===== config.mk =====
export PLATFORM = ihp-sg13g2
export DESIGN_NAME = fft_stage_seq_flat
export DESIGN_NICKNAME = d
export VERILOG_FILES = /design/src/rtl/fft_pkg.sv /design/src/rtl/fft_stage_seq_if.sv /design/src/rtl/fft_seq_wdog.sv /design/src/rtl/fft_stage_seq.sv /design/src/flat_wrapper.sv
export SDC_FILE = /design/constraint.sdc
export NUM_CORES = 1
export LEC_CHECK = 0
export ABC_AREA = 1
export BUFFER_PORTS_ARGS = -buffer_cell sg13g2_buf_4
export CORE_AREA = 18 18 81 84
export DETAILED_ROUTE_END_ITERATION = 6
export DIE_AREA = 0 0 99 102
export GPL_ROUTABILITY_DRIVEN = 0
export GPL_TIMING_DRIVEN = 0
export PLACE_DENSITY = 0.59
export SLEW_MARGIN = 10
export SYNTH_ARGS = -nofsm -noshare
export SYNTH_HDL_FRONTEND = slang
export SYNTH_HIERARCHICAL = 1
export SYNTH_SLANG_ARGS = --single-unit

===== constraint.sdc =====
create_clock -name clk -period 1.36 [get_ports clk]
set_input_delay 0.272 -clock clk [delete_from_list [all_inputs] [get_ports clk]]
set_output_delay 0.272 -clock clk [all_outputs]
set_load 0.01 [all_outputs]

===== src/rtl/fft_pkg.sv =====
// rtl/fft_pkg.sv - shared definitions for the FFT stage sequencer
// Purpose: FSM state encoding, default transform geometry and the
//          ping-pong bank-select convention.
// Ports:   none (package).
package fft_pkg;

  typedef enum logic [2:0] {
    ST_IDLE   = 3'd0,
    ST_LAUNCH = 3'd1,
    ST_RUN    = 3'd2,
    ST_DRAIN  = 3'd3,
    ST_DONE   = 3'd4
  } seq_state_e;

  localparam int DEF_N_POINTS = 16;
  localparam int DEF_LOG2N    = 4;
  localparam int DEF_STAGE_W  = 3;

  // o_bank names the read bank; the datapath writes the opposite bank.
  // Every transform reads its input from this bank in stage 0.
  localparam logic BANK_FIRST = 1'b0;

endpackage


===== src/rtl/fft_stage_seq_if.sv =====
// rtl/fft_stage_seq_if.sv - control/datapath signal bundle of the stage sequencer
// Purpose: groups go/abort/dv inputs and the sequencer outputs.
// Ports:   master drives i_go, i_abort, i_dv and observes the outputs;
//          slave (the sequencer) drives o_start, o_stage, o_bank, o_we,
//          o_busy, o_done, o_err.
interface fft_stage_seq_if
  import fft_pkg::*;
#(
  parameter int STAGE_W = DEF_STAGE_W
) ();

  logic               i_go;
  logic               i_abort;
  logic               i_dv;
  logic               o_start;
  logic [STAGE_W-1:0] o_stage;
  logic               o_bank;
  logic               o_we;
  logic               o_busy;
  logic               o_done;
  logic               o_err;

  modport master (
    output i_go, i_abort, i_dv,
    input  o_start, o_stage, o_bank, o_we, o_busy, o_done, o_err
  );

  modport slave (
    input  i_go, i_abort, i_dv,
    output o_start, o_stage, o_bank, o_we, o_busy, o_done, o_err
  );

endinterface


===== src/rtl/fft_seq_wdog.sv =====
// rtl/fft_seq_wdog.sv - watchdog counter for stalled RUN phases
// Purpose: counts enabled cycles since the last clear and flags the cycle
//          that completes WDOG_CYCLES consecutive enabled, uncleared cycles.
// Ports:   clk, rst_n (async active-low); i_clr zeroes the count;
//          i_en counts; o_term terminal flag (combinational).
module fft_seq_wdog #(
  parameter int WDOG_CYCLES = 255
) (
  input  logic clk,
  input  logic rst_n,
  input  logic i_clr,
  input  logic i_en,
  output logic o_term
);

  localparam int CW = $clog2(WDOG_CYCLES + 1);

  logic [CW-1:0] cnt_q;

  // cnt_q holds the idle cycles already elapsed, so the current cycle is
  // the WDOG_CYCLES-th one when cnt_q reaches WDOG_CYCLES-1.
  assign o_term = i_en & ~i_clr & (cnt_q == CW'(WDOG_CYCLES - 1));

  always_ff @(posedge clk or negedge rst_n) begin
    if (!rst_n) begin
      cnt_q <= '0;
    end else if (i_clr) begin
      cnt_q <= '0;
    end else if (i_en && !o_term) begin
      cnt_q <= cnt_q + CW'(1);
    end
  end

endmodule


===== src/rtl/fft_stage_seq.sv =====
// rtl/fft_stage_seq.sv - radix-2 FFT stage sequencer (launch/run/drain per stage)
// Purpose: runs LOG2N stages, one o_start per stage, counts N_POINTS/2
//          butterfly strobes, waits PIPE_LAT flush cycles, then advances the
//          stage and flips the ping-pong bank. Optional watchdog under
//          FFT_SEQ_WDOG_EN.
// Ports:   clk, rst_n (async active-low); bus (fft_stage_seq_if.slave):
//          i_go, i_abort, i_dv in; o_start, o_stage, o_bank, o_we (comb),
//          o_busy, o_done, o_err out.
module fft_stage_seq
  import fft_pkg::*;
#(
  parameter int N_POINTS    = DEF_N_POINTS,
  parameter int LOG2N       = DEF_LOG2N,
  parameter int STAGE_W     = DEF_STAGE_W,
  parameter int PIPE_LAT    = 2,
  parameter int WDOG_CYCLES = 255
) (
  input  logic             clk,
  input  logic             rst_n,
  fft_stage_seq_if.slave   bus
);

  localparam int BW = $clog2(N_POINTS / 2);
  localparam int DW = (PIPE_LAT > 1) ? $clog2(PIPE_LAT) : 1;
  localparam logic [BW-1:0]      BF_LAST    = BW'(N_POINTS / 2 - 1);
  localparam logic [DW-1:0]      DR_LOAD    = DW'(PIPE_LAT - 1);
  localparam logic [STAGE_W-1:0] STAGE_LAST = STAGE_W'(LOG2N - 1);

  seq_state_e         state_q, state_d;
  logic [BW-1:0]      bf_cnt_q;
  logic [DW-1:0]      dr_cnt_q;
  logic [STAGE_W-1:0] stage_q;
  logic               bank_q;
  logic               start_q, busy_q, done_q;
  logic               go_take, stage_adv, bf_inc, dr_load;
  logic               wdog_term;

`ifdef FFT_SEQ_WDOG_EN
  logic err_q;

  // Held clear outside RUN so it always starts from zero on RUN entry.
  fft_seq_wdog #(.WDOG_CYCLES(WDOG_CYCLES)) u_wdog (
    .clk    (clk),
    .rst_n  (rst_n),
    .i_clr  ((state_q != ST_RUN) | bus.i_dv),
    .i_en   (state_q == ST_RUN),
    .o_term (wdog_term)
  );

  always_ff @(posedge clk or negedge rst_n) begin
    if (!rst_n) begin
      err_q <= 1'b0;
    end else if (go_take) begin
      err_q <= 1'b0;
    end else if (wdog_term && !bus.i_abort) begin
      err_q <= 1'b1;
    end
  end

  assign bus.o_err = err_q;
`else
  assign wdog_term = 1'b0;
  assign bus.o_err = 1'b0;
`endif

  always_comb begin
    state_d   = state_q;
    go_take   = 1'b0;
    stage_adv = 1'b0;
    bf_inc    = 1'b0;
    dr_load   = 1'b0;
    if (state_q != ST_IDLE && bus.i_abort) begin
      state_d = ST_IDLE;
    end else begin
      case (state_q)
        ST_IDLE: begin
          if (bus.i_go) begin
            state_d = ST_LAUNCH;
            go_take = 1'b1;
          end
        end
        ST_LAUNCH: state_d = ST_RUN;
        ST_RUN: begin
          if (wdog_term) begin
            state_d = ST_IDLE;
          end else if (bus.i_dv) begin
            // The terminal strobe leaves RUN, so the count never wraps.
            if (bf_cnt_q == BF_LAST) begin
              state_d = ST_DRAIN;
              dr_load = 1'b1;
            end else begin
              bf_inc = 1'b1;
            end
          end
        end
        ST_DRAIN: begin
          if (dr_cnt_q == '0) begin
            if (stage_q == STAGE_LAST) begin
              state_d = ST_DONE;
            end else begin
              state_d   = ST_LAUNCH;
              stage_adv = 1'b1;
            end
          end
        end
        ST_DONE: state_d = ST_IDLE;
        default: state_d = ST_IDLE;
      endcase
    end
  end

  always_ff @(posedge clk or negedge rst_n) begin
    if (!rst_n) begin
      state_q  <= ST_IDLE;
      bf_cnt_q <= '0;
      dr_cnt_q <= '0;
      stage_q  <= '0;
      bank_q   <= 1'b0;
      start_q  <= 1'b0;
      busy_q   <= 1'b0;
      done_q   <= 1'b0;
    end else begin
      state_q <= state_d;
      // Pulse/status outputs are decoded from the next state so they are
      // registered and line up exactly with the state they describe.
      start_q <= (state_d == ST_LAUNCH);
      busy_q  <= (state_d != ST_IDLE);
      done_q  <= (state_d == ST_DONE);

      if (go_take || state_q == ST_LAUNCH) begin
        bf_cnt_q <= '0;
      end else if (bf_inc) begin
        bf_cnt_q <= bf_cnt_q + BW'(1);
      end

      if (dr_load) begin
        dr_cnt_q <= DR_LOAD;
      end else if (state_q == ST_DRAIN && dr_cnt_q != '0) begin
        dr_cnt_q <= dr_cnt_q - DW'(1);
      end

      if (go_take) begin
        stage_q <= '0;
        bank_q  <= BANK_FIRST;
      end else if (stage_adv) begin
        stage_q <= stage_q + STAGE_W'(1);
        bank_q  <= ~bank_q;
      end
    end
  end

  assign bus.o_start = start_q;
  assign bus.o_stage = stage_q;
  assign bus.o_bank  = bank_q;
  assign bus.o_busy  = busy_q;
  assign bus.o_done  = done_q;
  assign bus.o_we    = (state_q == ST_RUN) & bus.i_dv;

endmodule


===== src/flat_wrapper.sv =====
// flat-port wrapper written by rule: the top's interface ports become plain ports
module fft_stage_seq_flat import fft_pkg::*;
#(
  parameter int N_POINTS    = DEF_N_POINTS,
  parameter int LOG2N       = DEF_LOG2N,
  parameter int STAGE_W     = DEF_STAGE_W,
  parameter int PIPE_LAT    = 2,
  parameter int WDOG_CYCLES = 255
)
  (clk, rst_n, bus_i_go, bus_i_abort, bus_i_dv, bus_o_start, bus_o_stage, bus_o_bank, bus_o_we, bus_o_busy, bus_o_done, bus_o_err);
  fft_stage_seq_if #(.STAGE_W(STAGE_W)) bus_i ();
  input  logic clk;
  input  logic rst_n;
  input wire logic [$bits(bus_i.i_go)-1:0] bus_i_go;
  input wire logic [$bits(bus_i.i_abort)-1:0] bus_i_abort;
  input wire logic [$bits(bus_i.i_dv)-1:0] bus_i_dv;
  output wire logic [$bits(bus_i.o_start)-1:0] bus_o_start;
  output wire logic [$bits(bus_i.o_stage)-1:0] bus_o_stage;
  output wire logic [$bits(bus_i.o_bank)-1:0] bus_o_bank;
  output wire logic [$bits(bus_i.o_we)-1:0] bus_o_we;
  output wire logic [$bits(bus_i.o_busy)-1:0] bus_o_busy;
  output wire logic [$bits(bus_i.o_done)-1:0] bus_o_done;
  output wire logic [$bits(bus_i.o_err)-1:0] bus_o_err;
  assign bus_i.i_go = bus_i_go;
  assign bus_i.i_abort = bus_i_abort;
  assign bus_i.i_dv = bus_i_dv;
  assign bus_o_start = bus_i.o_start;
  assign bus_o_stage = bus_i.o_stage;
  assign bus_o_bank = bus_i.o_bank;
  assign bus_o_we = bus_i.o_we;
  assign bus_o_busy = bus_i.o_busy;
  assign bus_o_done = bus_i.o_done;
  assign bus_o_err = bus_i.o_err;
  fft_stage_seq #(.N_POINTS(N_POINTS), .LOG2N(LOG2N), .STAGE_W(STAGE_W), .PIPE_LAT(PIPE_LAT), .WDOG_CYCLES(WDOG_CYCLES)) u_core (.clk(clk), .rst_n(rst_n), .bus(bus_i));
endmodule

===== ihp-sg13g2_excerpts/config.mk =====
# Some lines of ihp-sg13g2/config.mk
# The design's config.mk overrides what is set with ?=.
export DONT_USE_CELLS += \
sg13g2_lgcp_1 \
sg13g2_sighold \
sg13g2_slgcp_1 \
sg13g2_dfrbp_2
export IO_PLACER_V ?= Metal2
export IO_PLACER_H ?= Metal3
export MIN_ROUTING_LAYER    ?= Metal2
export MAX_ROUTING_LAYER    ?= Metal5

===== ihp-sg13g2_excerpts/tech.lef =====
# Some lines of ihp-sg13g2/lef/sg13g2_tech.lef
LAYER Metal1
  TYPE ROUTING ;
  DIRECTION HORIZONTAL ;
  PITCH 0.42 ;
  WIDTH 0.16 ;
END Metal1
LAYER Metal2
  TYPE ROUTING ;
  DIRECTION VERTICAL ;
  PITCH 0.48 ;
  WIDTH 0.20 ;
END Metal2
LAYER Metal3
  TYPE ROUTING ;
  DIRECTION HORIZONTAL ;
  PITCH 0.42 ;
  WIDTH 0.20 ;
END Metal3
LAYER Metal4
  TYPE ROUTING ;
  DIRECTION VERTICAL ;
  PITCH 0.48 ;
  WIDTH 0.20 ;
END Metal4
LAYER Metal5
  TYPE ROUTING ;
  DIRECTION HORIZONTAL ;
  PITCH 0.42 ;
  WIDTH 0.20 ;
END Metal5
# Some lines of ihp-sg13g2/lef/sg13g2_stdcell.lef
SITE CoreSite
  CLASS CORE ;
  SIZE 0.48 BY 3.78 ;
END CoreSite

===== ihp-sg13g2_excerpts/setRC.tcl =====
# Some lines of ihp-sg13g2/setRC.tcl
# kohm/um and pF/um, for estimates until the routed wires are extracted.
set_layer_rc -layer Metal2 -resistance 2.53519E-03 -capacitance 1.69121E-04
set_layer_rc -layer Metal3 -resistance 1.54329E-03 -capacitance 1.82832E-04
set_layer_rc -layer Metal4 -resistance 6.31424E-04 -capacitance 1.66454E-04
set_layer_rc -layer Metal5 -resistance 6.84051E-04 -capacitance 8.57431E-05
set_wire_rc -signal -resistance 2.07259E-03 -capacitance 1.73072E-04
set_wire_rc -clock -resistance 2.48603E-03 -capacitance 1.44812E-04

===== ihp-sg13g2_excerpts/cells.lib =====
/* Parts of the Liberty data used for synthesis and timing (excerpt, values as in the source).
   Cells: for some kinds of gate, the type with the most total area after synthesis of run 1. Some
   cells of the worst setup path after synthesis of run 1 are included. Delay tables are given for
   some arcs of that path. Everything else is left out. */
/* ihp-sg13g2/lib/sg13g2_stdcell_typ_1p20V_25C.lib */
library (sg13g2_stdcell_typ_1p20V_25C) {
  delay_model : table_lookup;
  capacitive_load_unit (1,pf);
  leakage_power_unit : "1pW";
  time_unit : "1ns";
  voltage_unit : "1V";
  nom_temperature : 25;
  nom_voltage : 1.2;
  operating_conditions (sg13g2_stdcell_typ_1p20V_25C) {
    process : 1;
    temperature : 25;
    voltage : 1.2;
  }
  lu_table_template (TIMING_DELAY_7x7ds1) {
    variable_1 : input_net_transition;
    variable_2 : total_output_net_capacitance;
  }
  cell (sg13g2_dfrbpq_1) {
    area : 48.9888;
    cell_leakage_power : 510.516;
    pin (Q) {
      direction : "output";
      function : "IQ";
      max_capacitance : 0.3;
      timing () {
        related_pin : "CLK";
        timing_sense : non_unate;
        timing_type : rising_edge;
        cell_fall (TIMING_DELAY_7x7ds1) {
          index_1 ("0.0186, 0.0966, 0.174, 0.3294, 0.6408, 1.263, 2.5074");
          index_2 ("0.001, 0.0234, 0.039, 0.0648, 0.108, 0.18, 0.3");
          values ( \
            "0.154285, 0.209118, 0.243731, 0.300859, 0.396453, 0.555453, 0.820278", \
            "0.191894, 0.246853, 0.281603, 0.338701, 0.434144, 0.593605, 0.857955", \
            "0.217177, 0.272107, 0.306819, 0.363899, 0.459339, 0.618299, 0.883161", \
            "0.253708, 0.308658, 0.343414, 0.400468, 0.495945, 0.654813, 0.919667", \
            "0.304544, 0.359502, 0.394272, 0.451322, 0.546755, 0.705678, 0.97054", \
            "0.373717, 0.428682, 0.463415, 0.520528, 0.615938, 0.774976, 1.03977", \
            "0.460282, 0.51517, 0.549932, 0.607023, 0.702482, 0.861511, 1.12629" \
          );
        }
      }
    }
    pin (CLK) {
      direction : "input";
      capacitance : 0.00276968;
    }
    pin (D) {
      direction : "input";
      capacitance : 0.00141962;
    }
    pin (RESET_B) {
      direction : "input";
      capacitance : 0.00508666;
    }
    ff (IQ,IQN) {
      clear : "RESET_B'";
      clocked_on : "CLK";
      next_state : "D";
    }
  }
  cell (sg13g2_nand2_1) {
    area : 7.2576;
    cell_leakage_power : 81.2456;
    pin (Y) {
      direction : "output";
      function : "!(A*B)";
      max_capacitance : 0.3;
    }
    pin (A) {
      direction : "input";
      capacitance : 0.00288593;
    }
    pin (B) {
      direction : "input";
      capacitance : 0.00297812;
    }
  }
  cell (sg13g2_nor2_1) {
    area : 7.2576;
    cell_leakage_power : 82.9235;
    pin (Y) {
      direction : "output";
      function : "!(A+B)";
      max_capacitance : 0.3;
    }
    pin (A) {
      direction : "input";
      capacitance : 0.00304068;
    }
    pin (B) {
      direction : "input";
      capacitance : 0.00291906;
    }
  }
  cell (sg13g2_nor2_2) {
    area : 10.8864;
    pin (Y) {
      direction : "output";
      function : "!(A+B)";
      max_capacitance : 0.3;
      timing () {
        related_pin : "A";
        timing_sense : negative_unate;
        timing_type : combinational;
        cell_rise (TIMING_DELAY_7x7ds1) {
          index_1 ("0.0186, 0.0966, 0.174, 0.3294, 0.6408, 1.263, 2.5074");
          index_2 ("0.001, 0.0234, 0.039, 0.0648, 0.108, 0.18, 0.3");
          values ( \
            "0.0393946, 0.106203, 0.15156, 0.226241, 0.351065, 0.55913, 0.905332", \
            "0.0627281, 0.136898, 0.183051, 0.258155, 0.383367, 0.591488, 0.938075", \
            "0.0745904, 0.16073, 0.209575, 0.286174, 0.411712, 0.620061, 0.966714", \
            "0.0886413, 0.198483, 0.254663, 0.338018, 0.468399, 0.678387, 1.02547", \
            "0.103554, 0.253653, 0.325128, 0.424193, 0.570256, 0.792368, 1.14477", \
            "0.12346, 0.326083, 0.422011, 0.551189, 0.728166, 0.984079, 1.36435", \
            "0.151259, 0.4223, 0.551574, 0.725507, 0.961217, 1.27751, 1.72753" \
          );
        }
      }
    }
    pin (A) {
      direction : "input";
      capacitance : 0.00580332;
    }
    pin (B) {
      direction : "input";
      capacitance : 0.00560432;
    }
  }
}

# == Yosys cells after proc, flatten, opt, wreduce, memory -nomap -nowiden ==
# Cells that the tools add are included.
# op_classes
n_addsub,3
n_reduce_logical,9
n_eq_ne,7
bitwise,2
mux,30
# ops
operator,count
$mux 3,10
$mux 1,19
$pmux 3 s4,1
$eq 3x2->1 const B,3
$add 3x1->3 const B,2
$eq 3x1->1 const B,2
$eq 3x3->1 const B,2
$reduce_bool 2->1,3
$reduce_bool 3->1,2
$logic_not 3->1,1
$logic_and 1x1->1,2
$and 1x1->1,1
$logic_or 1x1->1,1
$not 1->1,1
$sub 1x1->1 const B,1
# totals
in_bits,5
register_bits,14
output_inout_bits,9
elab_cells,59

# == Depth between registers and ports, before layout ==
# Gate-level depths: netlist of run 1.
# depth
depth_word,7
depth_mapped,8
mapped_depth_nobuf,8

# == Worst setup path before layout of run 1 ==
# OpenSTA, ideal clock, no wires.
# synth_timing
path_type,register to register
from,"register, netlist name u_core/bus.o_done"
to,register u_core.busy_q (netlist: u_core/bus.o_busy)
t_required_ns,1.243
setup_slack_ns,0.519
arrival_ns,0.724
synth_period_minus_slack_ns,0.841
setup_ns,0.117
path_buffers,0
path_stages_with_launch,8
path_cell_list,dfrbpq_1 -> nor2_2 -> nand3_1 -> nand2_1 -> nor2_1 -> nand2_1 -> nand2_2 -> nand2_1
# synth_rtl
item,line,rtl
"end signal, assigned",fft_stage_seq.sv:127,busy_q <= (state_d != ST_IDLE);
"end, declared",fft_stage_seq.sv:34,"logic start_q, busy_q, done_q;"

# == Cells and area after synthesis of run 1, for the excerpt's cell types ==
# synth_cell_usage
lib_cell,count,area_um2
dfrbpq_1,13,636.9
nand2_1,20,145.2
nor2_1,10,72.6
nor2_2,1,10.9
types not in the excerpt (15),42,366.5
total,86,1232.0

# == Slew, load and delay along the worst setup path after synthesis of run 1 ==
# OpenSTA, ideal clock, no wires.
# synth_path_start
path_type,register to register
launch_clock_arrival_ns,0.0000
# synth_arcs
lib_cell,arc,edge_in_out,input_transition_ns,output_load_pF,arc_delay_ns,out_arrival_ns
dfrbpq_1,CLK->Q,rise->fall,0.0000,0.0278,0.2099,0.2099
nor2_2,A->Y,fall->rise,0.0918,0.0088,0.0868,0.2968
nand3_1,A->Y,rise->fall,0.0602,0.0227,0.1957,0.4925
nand2_1,B->Y,fall->rise,0.2073,0.0030,0.0796,0.5721
nor2_1,B->Y,rise->fall,0.0595,0.0028,0.0384,0.6105
nand2_1,A->Y,fall->rise,0.0286,0.0057,0.0394,0.6499
nand2_2,A->Y,rise->fall,0.0451,0.0057,0.0458,0.6957
nand2_1,A->Y,fall->rise,0.0345,0.0014,0.0282,0.7240
# synth_capture
arrival_ns,0.7240
t_required_ns,1.2434
setup_slack_ns,0.5195

==> results of run 1 <==
## power groups by stage
stage | Clock [mW] | Combinational (mW) | Sequential (mW)
after floorplan | 0 | 0.208 | 0.730
after global placement | 0 | 0.346 | 0.731
after detailed placement | 0 | 0.350 | 0.734
after CTS | 0.135 | 0.353 | 0.721
after global routing | 0.151 | 0.402 | 0.732
final | 0.128 | 0.347 | 0.721
## cell usage in the layout (no fill, tap or decap)
master    netlist  routed
nand2b_1        1       1
a21oi_1         3       3
nand4_1         4       4
nor3_1          3       3
xnor2_1         1       1
nor2b_1         2       2
nand3_1         5       5
buf_4           0      12
dfrbpq_1       13      13
buf_1           1       3
nand3b_1        1       1
tielo           1       1
o21ai_1         1       1
buf_2           0       3
nor2_1         10      10
nand2_2         4       4
inv_1          13      14
nand2_1        20      20
nor3_2          1       1
nor2_2          1       1
xor2_1          1       1
## registers in the layout, summed over array words and instances, names as in the netlist
signal and count:
u_core/bf_cnt_q 3, u_core/bus.o_stage 3, u_core/state_q 2, u_core/bus.o_bank 1, u_core/bus.o_busy 1, u_core/bus.o_done 1, u_core/bus.o_start 1, u_core/dr_cnt_q 1
## logic make-up after synthesis
| group | Yosys count | synth area share, % |
|---|---|---|
| simple gates | 52 | 36.08 |
| buf+inv | 14 | 6.333 |
| flops | 13 | 51.69 |
| compound gates | 4 | 2.946 |
| xor+xnor | 2 | 2.356 |
| other cells | 1 | 0.5891 |
## final cells by class
class | count | share of cell area (%)
Clock buffer | 3 | 1.873
Timing Repair Buffer | 14 | 12.98
Buffer | 1 | 0.4994
Sequential cell | 13 | 43.82
Tie cell | 1 | 0.4994
Inverter | 13 | 4.869
Clock inverter | 1 | 0.3745
Multi-Input combinational cell | 58 | 35.08
## stage by stage
step	worst slack (ps)	util [%]	instance area, um2
global placement	360.0	35.07	1406
global route	111.6	36.24	1453
detailed placement	355.0	35.43	1421
floorplan	519.5	-	1232
finish	256.3	36.24	1453
CTS	240.8	36.24	1453
## final timing paths
path	start	end	slack, ps	cells after the start
max	u_core/bus.o_done$_DFF_PN0_	bus_o_we	260	4
min	bus_i_abort	u_core/dr_cnt_q$_DFFE_PN0P_	260	2
max reg2reg	u_core/bus.o_done$_DFF_PN0_	u_core/bus.o_stage[0]$_DFFE_PN0P_	320	6
min reg2reg	u_core/bf_cnt_q[1]$_DFFE_PN0P_	u_core/bf_cnt_q[1]$_DFFE_PN0P_	290	2
max in group asynchronous	rst_n	u_core/bus.o_stage[1]$_DFFE_PN0P_	810	2
min in group asynchronous	rst_n	u_core/dr_cnt_q$_DFFE_PN0P_	450	2
## cells in the mapped netlist (all sizes together)
| cell | n | area share (%) |
|---|---|---|
| nor2b | 2 | 1.5 |
| a21oi | 3 | 2.2 |
| buf | 1 | 0.59 |
| nand4 | 4 | 3.5 |
| tielo | 1 | 0.59 |
| nor3 | 4 | 3.5 |
| nand3b | 1 | 1.0 |
| dfrbpq | 13 | 52 |
| xor2 | 1 | 1.2 |
| o21ai | 1 | 0.74 |
| xnor2 | 1 | 1.2 |
| inv | 13 | 5.7 |
| nand2b | 1 | 0.74 |
| nand3 | 5 | 3.7 |
| nand2 | 24 | 15 |
| nor2 | 11 | 6.8 |
## metal layers
metal / vias up / share of wire (%) / track usage, %
Metal5: - / 0 / 0
Metal4: 0 / 0.099 / 0
Metal3: 2 / 46 / 5.388
Metal2: 229 / 54 / 7.945
Metal1: 316 / - / -
## worst register-to-register path, delay by kind of cell, from the launching register on
family        cells  stage delay (ps)
flops             1              250
simple gates      6              670
==> flow_summary.ini, run 1 <==
[detailed_routing]
drc = 0
wl_metal2_um = 1094
drt-initial-drc-count = 56
dr_total_vias = 547
wl_um = 2016
wire_per_inst_um = 19.38
wl_metal4_um = 2
firstDrtPassIters = 4
metal3_length_um = 919
ant_nets = 0
viasPerCell = 5.260

[finish]
layout-drive-gt1-share_pct = 20.19
seqCellArea_um2 = 636.9
n_fill_cell = 273
areaGrowthSynthToFinish_pct = 17.97
diodes = 0
multi_input_comb_area_um2 = 509.8
final_nets = 110
final_cells = 104

[synthesis]
syn_nets = 91
yosysSeqAreaShare_pct = 51.69
yosysWarnings = 4
synth.distinct_cells = 19
syn_avg_cell_area_um2 = 14.33
syn_inst = 86
synth-seq-cells = 13
syn_area_um2 = 1232

[global_route]
grt_start_max_net_pins = 9
grt_pass1_wl_um = 3636
grt_usage_pct = 3.275
grt_overflow_total = 0
antenna_found_initial = 0
first_global_vias = 608

[sta]
max_freq_mhz = 906.0
drv_fanout = 0
finalHoldViolCount = 0
min_period_over_period_pct = 81.16
slew_violations = 0
clock_skew_ps = 4.935
slew_headroom_pct = 88.01
min_period_ps = 1104
grt_setup_unrepaired = no
worstMarginPinSlew_ps = 300.7
setup_viol = 0
tns_ps = 0
fin_hold_ws_ps = 256.8

[pwr]
switchingPower_mw = 0.3384
peakVddDrop_v = 0.007644
internal-power_mw = 0.8574
share_comb_of_total_power_pct = 29.0
leakage_nw = 163.0
cellPowerDensity_nw_per_um2 = 822.9
sequentialPowerShare_pct = 60.3
p_sw_share_pct = 28.29
totalPowerFinal_mw = 1.196
p_clk_share_pct = 10.7

[placement]
dp_hpwl_um = 1596
place_inst = 100
io_buffers = 12

[worst_setup_path]
slowest_stage = dfrbpq_1
critPathBufInv = 2
cp.required_ps = 1090
cp_cell_sequence = nor2_2 -> nand3_1 -> inv_1 -> buf_4
critPathMaxFanout = 6
end_kind = output port
cp.arrival_ps = 830
critPathTopFamily = flip-flops
start_kind = register
crit_type = reg2out
slowest_delay_ps = 250

[clock_network]
ctsLongestPathBuffers = 2
cts_buffers = 3
cts_setup_buffers = 0
clock_latency_ps = 180
clock-sinks = 13
clk_pin_slew_ps = 80
root_buffer = buf_2
ctsHoldBuffers = 0
cts_max_level = 1
cts_tree = built
cts_resized = 0

[floorplan]
core-area_um2 = 4010
die_h_um = 102
rows = 17
tap_cells = 0
start_util_pct = 30.72
io_pins = 14
die_area_um2 = 10100
die_w_um = 99

[status]
status = finished, final reports clean

[job]
cap_viol_max_count = 0

[min_path]
hold_class = in2reg
No activity file was read; power rests on OpenSTA's default activity.
==> inputs of run 2 (changes only) <==
Clock period 1.36 ns to 1.1 ns, I/O delays scaled along.
==> flow_summary.ini, run 2 (synthesized netlist as in run 1, its figures left out) <==
[global_route]
grt_usage_pct = 3.275
grt_overflow_total = 0
first_global_vias = 608
grt_pass1_wl_um = 3636
antenna_found_initial = 0
grt_start_max_net_pins = 9

[clock_network]
ctsHoldBuffers = 0
clock_latency_ps = 180
cts_max_level = 1
clk_pin_slew_ps = 80
clock-sinks = 13
root_buffer = buf_2
ctsLongestPathBuffers = 2
cts_tree = built
cts_buffers = 3

[detailed_routing]
wl_metal4_um = 29
drt-initial-drc-count = 73
wl_um = 2019
firstDrtPassIters = 4
wl_metal2_um = 1042
viasPerCell = 5.308
metal3_length_um = 947
drc = 0
wire_per_inst_um = 18.87
dr_total_vias = 568
ant_nets = 0

[finish]
final_nets = 113
diodes = 0
areaGrowthSynthToFinish_pct = 20.77
most-common-layout-cells = 20 x nand2_1, 14 x inv_1, 13 x buf_4, 12 x dfrbpq_1, 10 x nor2_1
layout-drive-gt1-share_pct = 22.43
layout_commonest_cell = nand2_1

[floorplan]
die_w_um = 99
start_util_pct = 30.72
rows = 17
core-area_um2 = 4010
die_area_um2 = 10100
io_pins = 14
die_h_um = 102
tap_cells = 0

[sta]
min_period_over_period_pct = 89.15
worstMarginPinSlew_ps = 231.1
slew_headroom_pct = 90.78
tns_ps = 0
finalHoldViolCount = 0
setup_ws_ps = 119.3
grt_setup_unrepaired = no
slew_violations = 0
drv_fanout = 0
max_freq_mhz = 1020
clock_skew_ps = 6.603
min_period_ps = 980.7
setup_viol = 0

[worst_setup_path]
cp.required_ps = 880
critPathMaxFanout = 6
end_kind = output port
crit_type = reg2out
start_kind = register
rr_worst_depth = 6
cp.arrival_ps = 760

[pwr]
cellPowerDensity_nw_per_um2 = 1009
peakVddDrop_v = 0.009180
leakage_nw = 161.3

[placement]
io_buffers = 12
pre_cts_slack_ps = 114.7
dp_hpwl_um = 1596

[job]
cap_viol_max_count = 0

[status]
status = finished, final reports clean

[min_path]
worstHoldPathCells = 2
hold_class = in2reg
-- run 2: cell count changes in the layout (fill, tap and decap cells not counted), sizes merged --
cell	delta
buf	+3
-- run 2: timing repair --
action                                  4_1_cts  5_1_grt
gates resized for setup                       0        2
endpoints found under the setup margin        0        7
setup buffers                                 0        3
-- run 2: routing by layer --
metal   global-route usage (%)  share of wire (%)  vias to the layer above
Metal1                       -                  -                      320
Metal3                   5.388                 47                        9
Metal5                       0                  0                        -
Metal4                       0                1.4                        0
Metal2                   7.945                 52                      239
-- run 2: final cells by class --
cell class | instances | area (um2)
clock inverters | 1 | 5.443
plain buffers | 1 | 7.258
tie cells | 1 | 7.258
multi-input cells | 58 | 513.5
flip-flops and latches | 13 | 638.7
clock buffers | 3 | 27.22
inverters | 13 | 70.76
repair buffers | 17 | 217.7
fillers | 271 | 2522
-- run 2: worst paths after layout --
check                                                     from  slack (ps)                           endpoint
worst max-delay path               u_core/bus.o_done$_DFF_PN0_         120                           bus_o_we
worst min-delay path                               bus_i_abort         210        u_core/dr_cnt_q$_DFFE_PN0P_
worst max register to register     u_core/bus.o_done$_DFF_PN0_         150     u_core/bf_cnt_q[2]$_DFFE_PN0P_
worst min register to register  u_core/bf_cnt_q[1]$_DFFE_PN0P_         290     u_core/bf_cnt_q[1]$_DFFE_PN0P_
max in group asynchronous                                rst_n         600  u_core/bus.o_stage[1]$_DFFE_PN0P_
min in group asynchronous                                rst_n         410        u_core/bus.o_done$_DFF_PN0_
-- run 2: per-stage QoR --
| stage | std cells | power (mW) | util, % | hold slack [ps] | cell area, um2 |
|---|---|---|---|---|---|
| floorplan | 86 | 1.160 | - | 261.7 | 1232 |
| global placement | 98 | 1.331 | 35.07 | 275.3 | 1406 |
| detailed placement | 100 | 1.341 | 35.43 | 273.4 | 1421 |
| CTS | 104 | 1.494 | 36.24 | 202.4 | 1453 |
| global route | 107 | 1.612 | 37.10 | 201.0 | 1488 |
| finish | 107 | 1.501 | 37.10 | 207.7 | 1488 |
-- run 2: report_power, final --
part	internal [mW]	switching, mW
logic	0.204	0.249
clock network	0.0577	0.0993
registers	0.818	0.0726
-- run 2: worst max-delay path: stages, from the launching register on --
cell and delay [ps]:
dfrbpq_2 230, nor2_2 90, nand3_1 110, inv_1 60, buf_4 100
==> inputs of run 3 (changes only) <==
Clock period 1.1 ns to 1 ns, I/O delays scaled along.
==> flow_summary.ini, run 3 (synthesized netlist as in run 1, its figures left out) <==
[clock_network]
clk_pin_slew_ps = 80
cts_buffers = 3
ctsLongestPathBuffers = 2
clock_latency_ps = 180
clock-sinks = 13
cts_max_level = 1
cts_tree = built
root_buffer = buf_2

[floorplan]
io_pins = 14
start_util_pct = 30.72
die_w_um = 99
die_area_um2 = 10100
rows = 17
core-area_um2 = 4010
tap_cells = 0
die_h_um = 102

[pwr]
peakVddDrop_v = 0.01275
internal-power_mw = 1.227
p_clk_share_pct = 10.1
sequentialPowerShare_pct = 57.5
switchingPower_mw = 0.4979
totalPowerFinal_mw = 1.725
share_comb_of_total_power_pct = 32.3
p_sw_share_pct = 28.86
cellPowerDensity_nw_per_um2 = 1101
leakage_nw = 157.2

[sta]
worstMarginPinSlew_ps = 230.8
finalHoldViolCount = 0
fin_hold_ws_ps = 187.0
clock_skew_ps = 4.335
drv_fanout = 0
grt_setup_unrepaired = yes
min_period_over_period_pct = 96.11
slew_headroom_pct = 90.79
min_period_ps = 961.1
slew_violations = 0
setup_viol = 0
max_freq_mhz = 1040

[worst_setup_path]
slowest_delay_ps = 220
cp.arrival_ps = 1040
slowest_stage = dfrbpq_2
rr_startpoint = u_core/state_q[0]$_DFF_PN0_
startpoint = u_core/state_q[0]$_DFF_PN0_
crit_type = reg2reg
cp.required_ps = 1080
start_kind = register
cp_cell_sequence = nor2_2 -> nand3_1 -> buf_2 -> nor3_2 -> buf_2 -> nand2_2 -> nand2_2 -> nor2_2
critPathMaxFanout = 4
end_kind = register

[detailed_routing]
wire_per_inst_um = 19.55
viasPerCell = 5.289
drt-initial-drc-count = 59
firstDrtPassIters = 4
drc = 0
ant_nets = 0
wl_um = 2229
dr_total_vias = 603

[finish]
areaGrowthSynthToFinish_pct = 27.25
layout-drive-gt1-share_pct = 29.82
diodes = 0
final_nets = 120
layout_commonest_cell = nand2_1
n_fill_cell = 271
most-common-layout-cells = 17 x nand2_1, 14 x inv_1, 13 x buf_4, 10 x buf_1, 10 x dfrbpq_1

[global_route]
first_global_vias = 606
grt_start_max_net_pins = 9
grt_pass1_wl_um = 3621
grt_overflow_total = 0
antenna_found_initial = 0
grt_usage_pct = 3.264

[status]
status = finished, final reports clean

[placement]
dp_hpwl_um = 1596
io_buffers = 12

[job]
cap_viol_max_count = 0

[min_path]
hold_class = in2reg
hold_path_startpoint = bus_i_abort
## run 3: per-layer routing
metal   vias to the layer above  part of all wire, %  wire [um]  track usage [%]
Metal4                        0                 0.67         15                0
Metal2                      262                   56       1238            7.992
Metal5                        -                    0          0                0
Metal1                      335                    -          -                -
Metal3                        6                   44        975            5.314
## run 3: what timing repair did
| item | CTS | global route |
|---|---|---|
| resized for setup | 1 | 11 |
| setup buffers | 1 | 9 |
| pin swaps | 1 | 9 |
| setup endpoints to repair | 5 | 11 |
| gates cloned | 0 | 0 |
| hold buffers | 0 | 0 |
## run 3: final timing paths
kind | end | slack (ps) | cells after the start
setup / recovery | u_core/bf_cnt_q[0]$_DFFE_PN0P_ | 40 | 8
hold / removal | u_core/dr_cnt_q$_DFFE_PN0P_ | 190 | 2
setup reg to reg | u_core/bf_cnt_q[0]$_DFFE_PN0P_ | 40 | 8
hold reg to reg | u_core/bf_cnt_q[1]$_DFFE_PN0P_ | 300 | 2
max in group asynchronous | u_core/bus.o_stage[1]$_DFFE_PN0P_ | 520 | 2
min in group asynchronous | u_core/state_q[1]$_DFF_PN0_ | 380 | 2
## run 3: worst max-delay path: cells and delay by family (launching register included)
kind	cells	cell delay, ps
buf+inv	2	230
flops	1	220
simple gates	6	420
## run 3: metrics by stage
stage          util (%)  setup TNS (ps)  area [um2]  worst slack (ps)  cells
2_1_floorplan         -               0        1232             159.5     86
3_3_place_gp      35.07               0        1406             26.90     98
3_5_place_dp      35.43               0        1421             14.70    100
4_1_cts           36.47               0        1462            0.4112    105
5_1_grt           39.10          -140.2        1568            -39.03    114
6_report          39.10               0        1568             38.89    114
## run 3: final cells by class
cell class / instances / area, um2 / area share [%]
Buffer: 1 / 7.258 / 0.4630
Sequential cell: 13 / 642.3 / 40.97
Multi-Input combinational cell: 58 / 535.2 / 34.14
Clock buffer: 3 / 27.22 / 1.736
Inverter: 13 / 70.76 / 4.514
Timing Repair Buffer: 24 / 272.2 / 17.36
Tie cell: 1 / 7.258 / 0.4630
Clock inverter: 1 / 5.443 / 0.3472
## run 3: power by group through the flow
| stage | clock network (mW) | registers (mW) | logic (mW) |
|---|---|---|---|
| after floorplan | 0 | 0.993 | 0.283 |
| after global placement | 0 | 0.994 | 0.470 |
| after detailed placement | 0 | 0.998 | 0.476 |
| after CTS | 0.184 | 0.981 | 0.483 |
| after global routing | 0.204 | 1.01 | 0.631 |
| final | 0.175 | 0.993 | 0.558 |
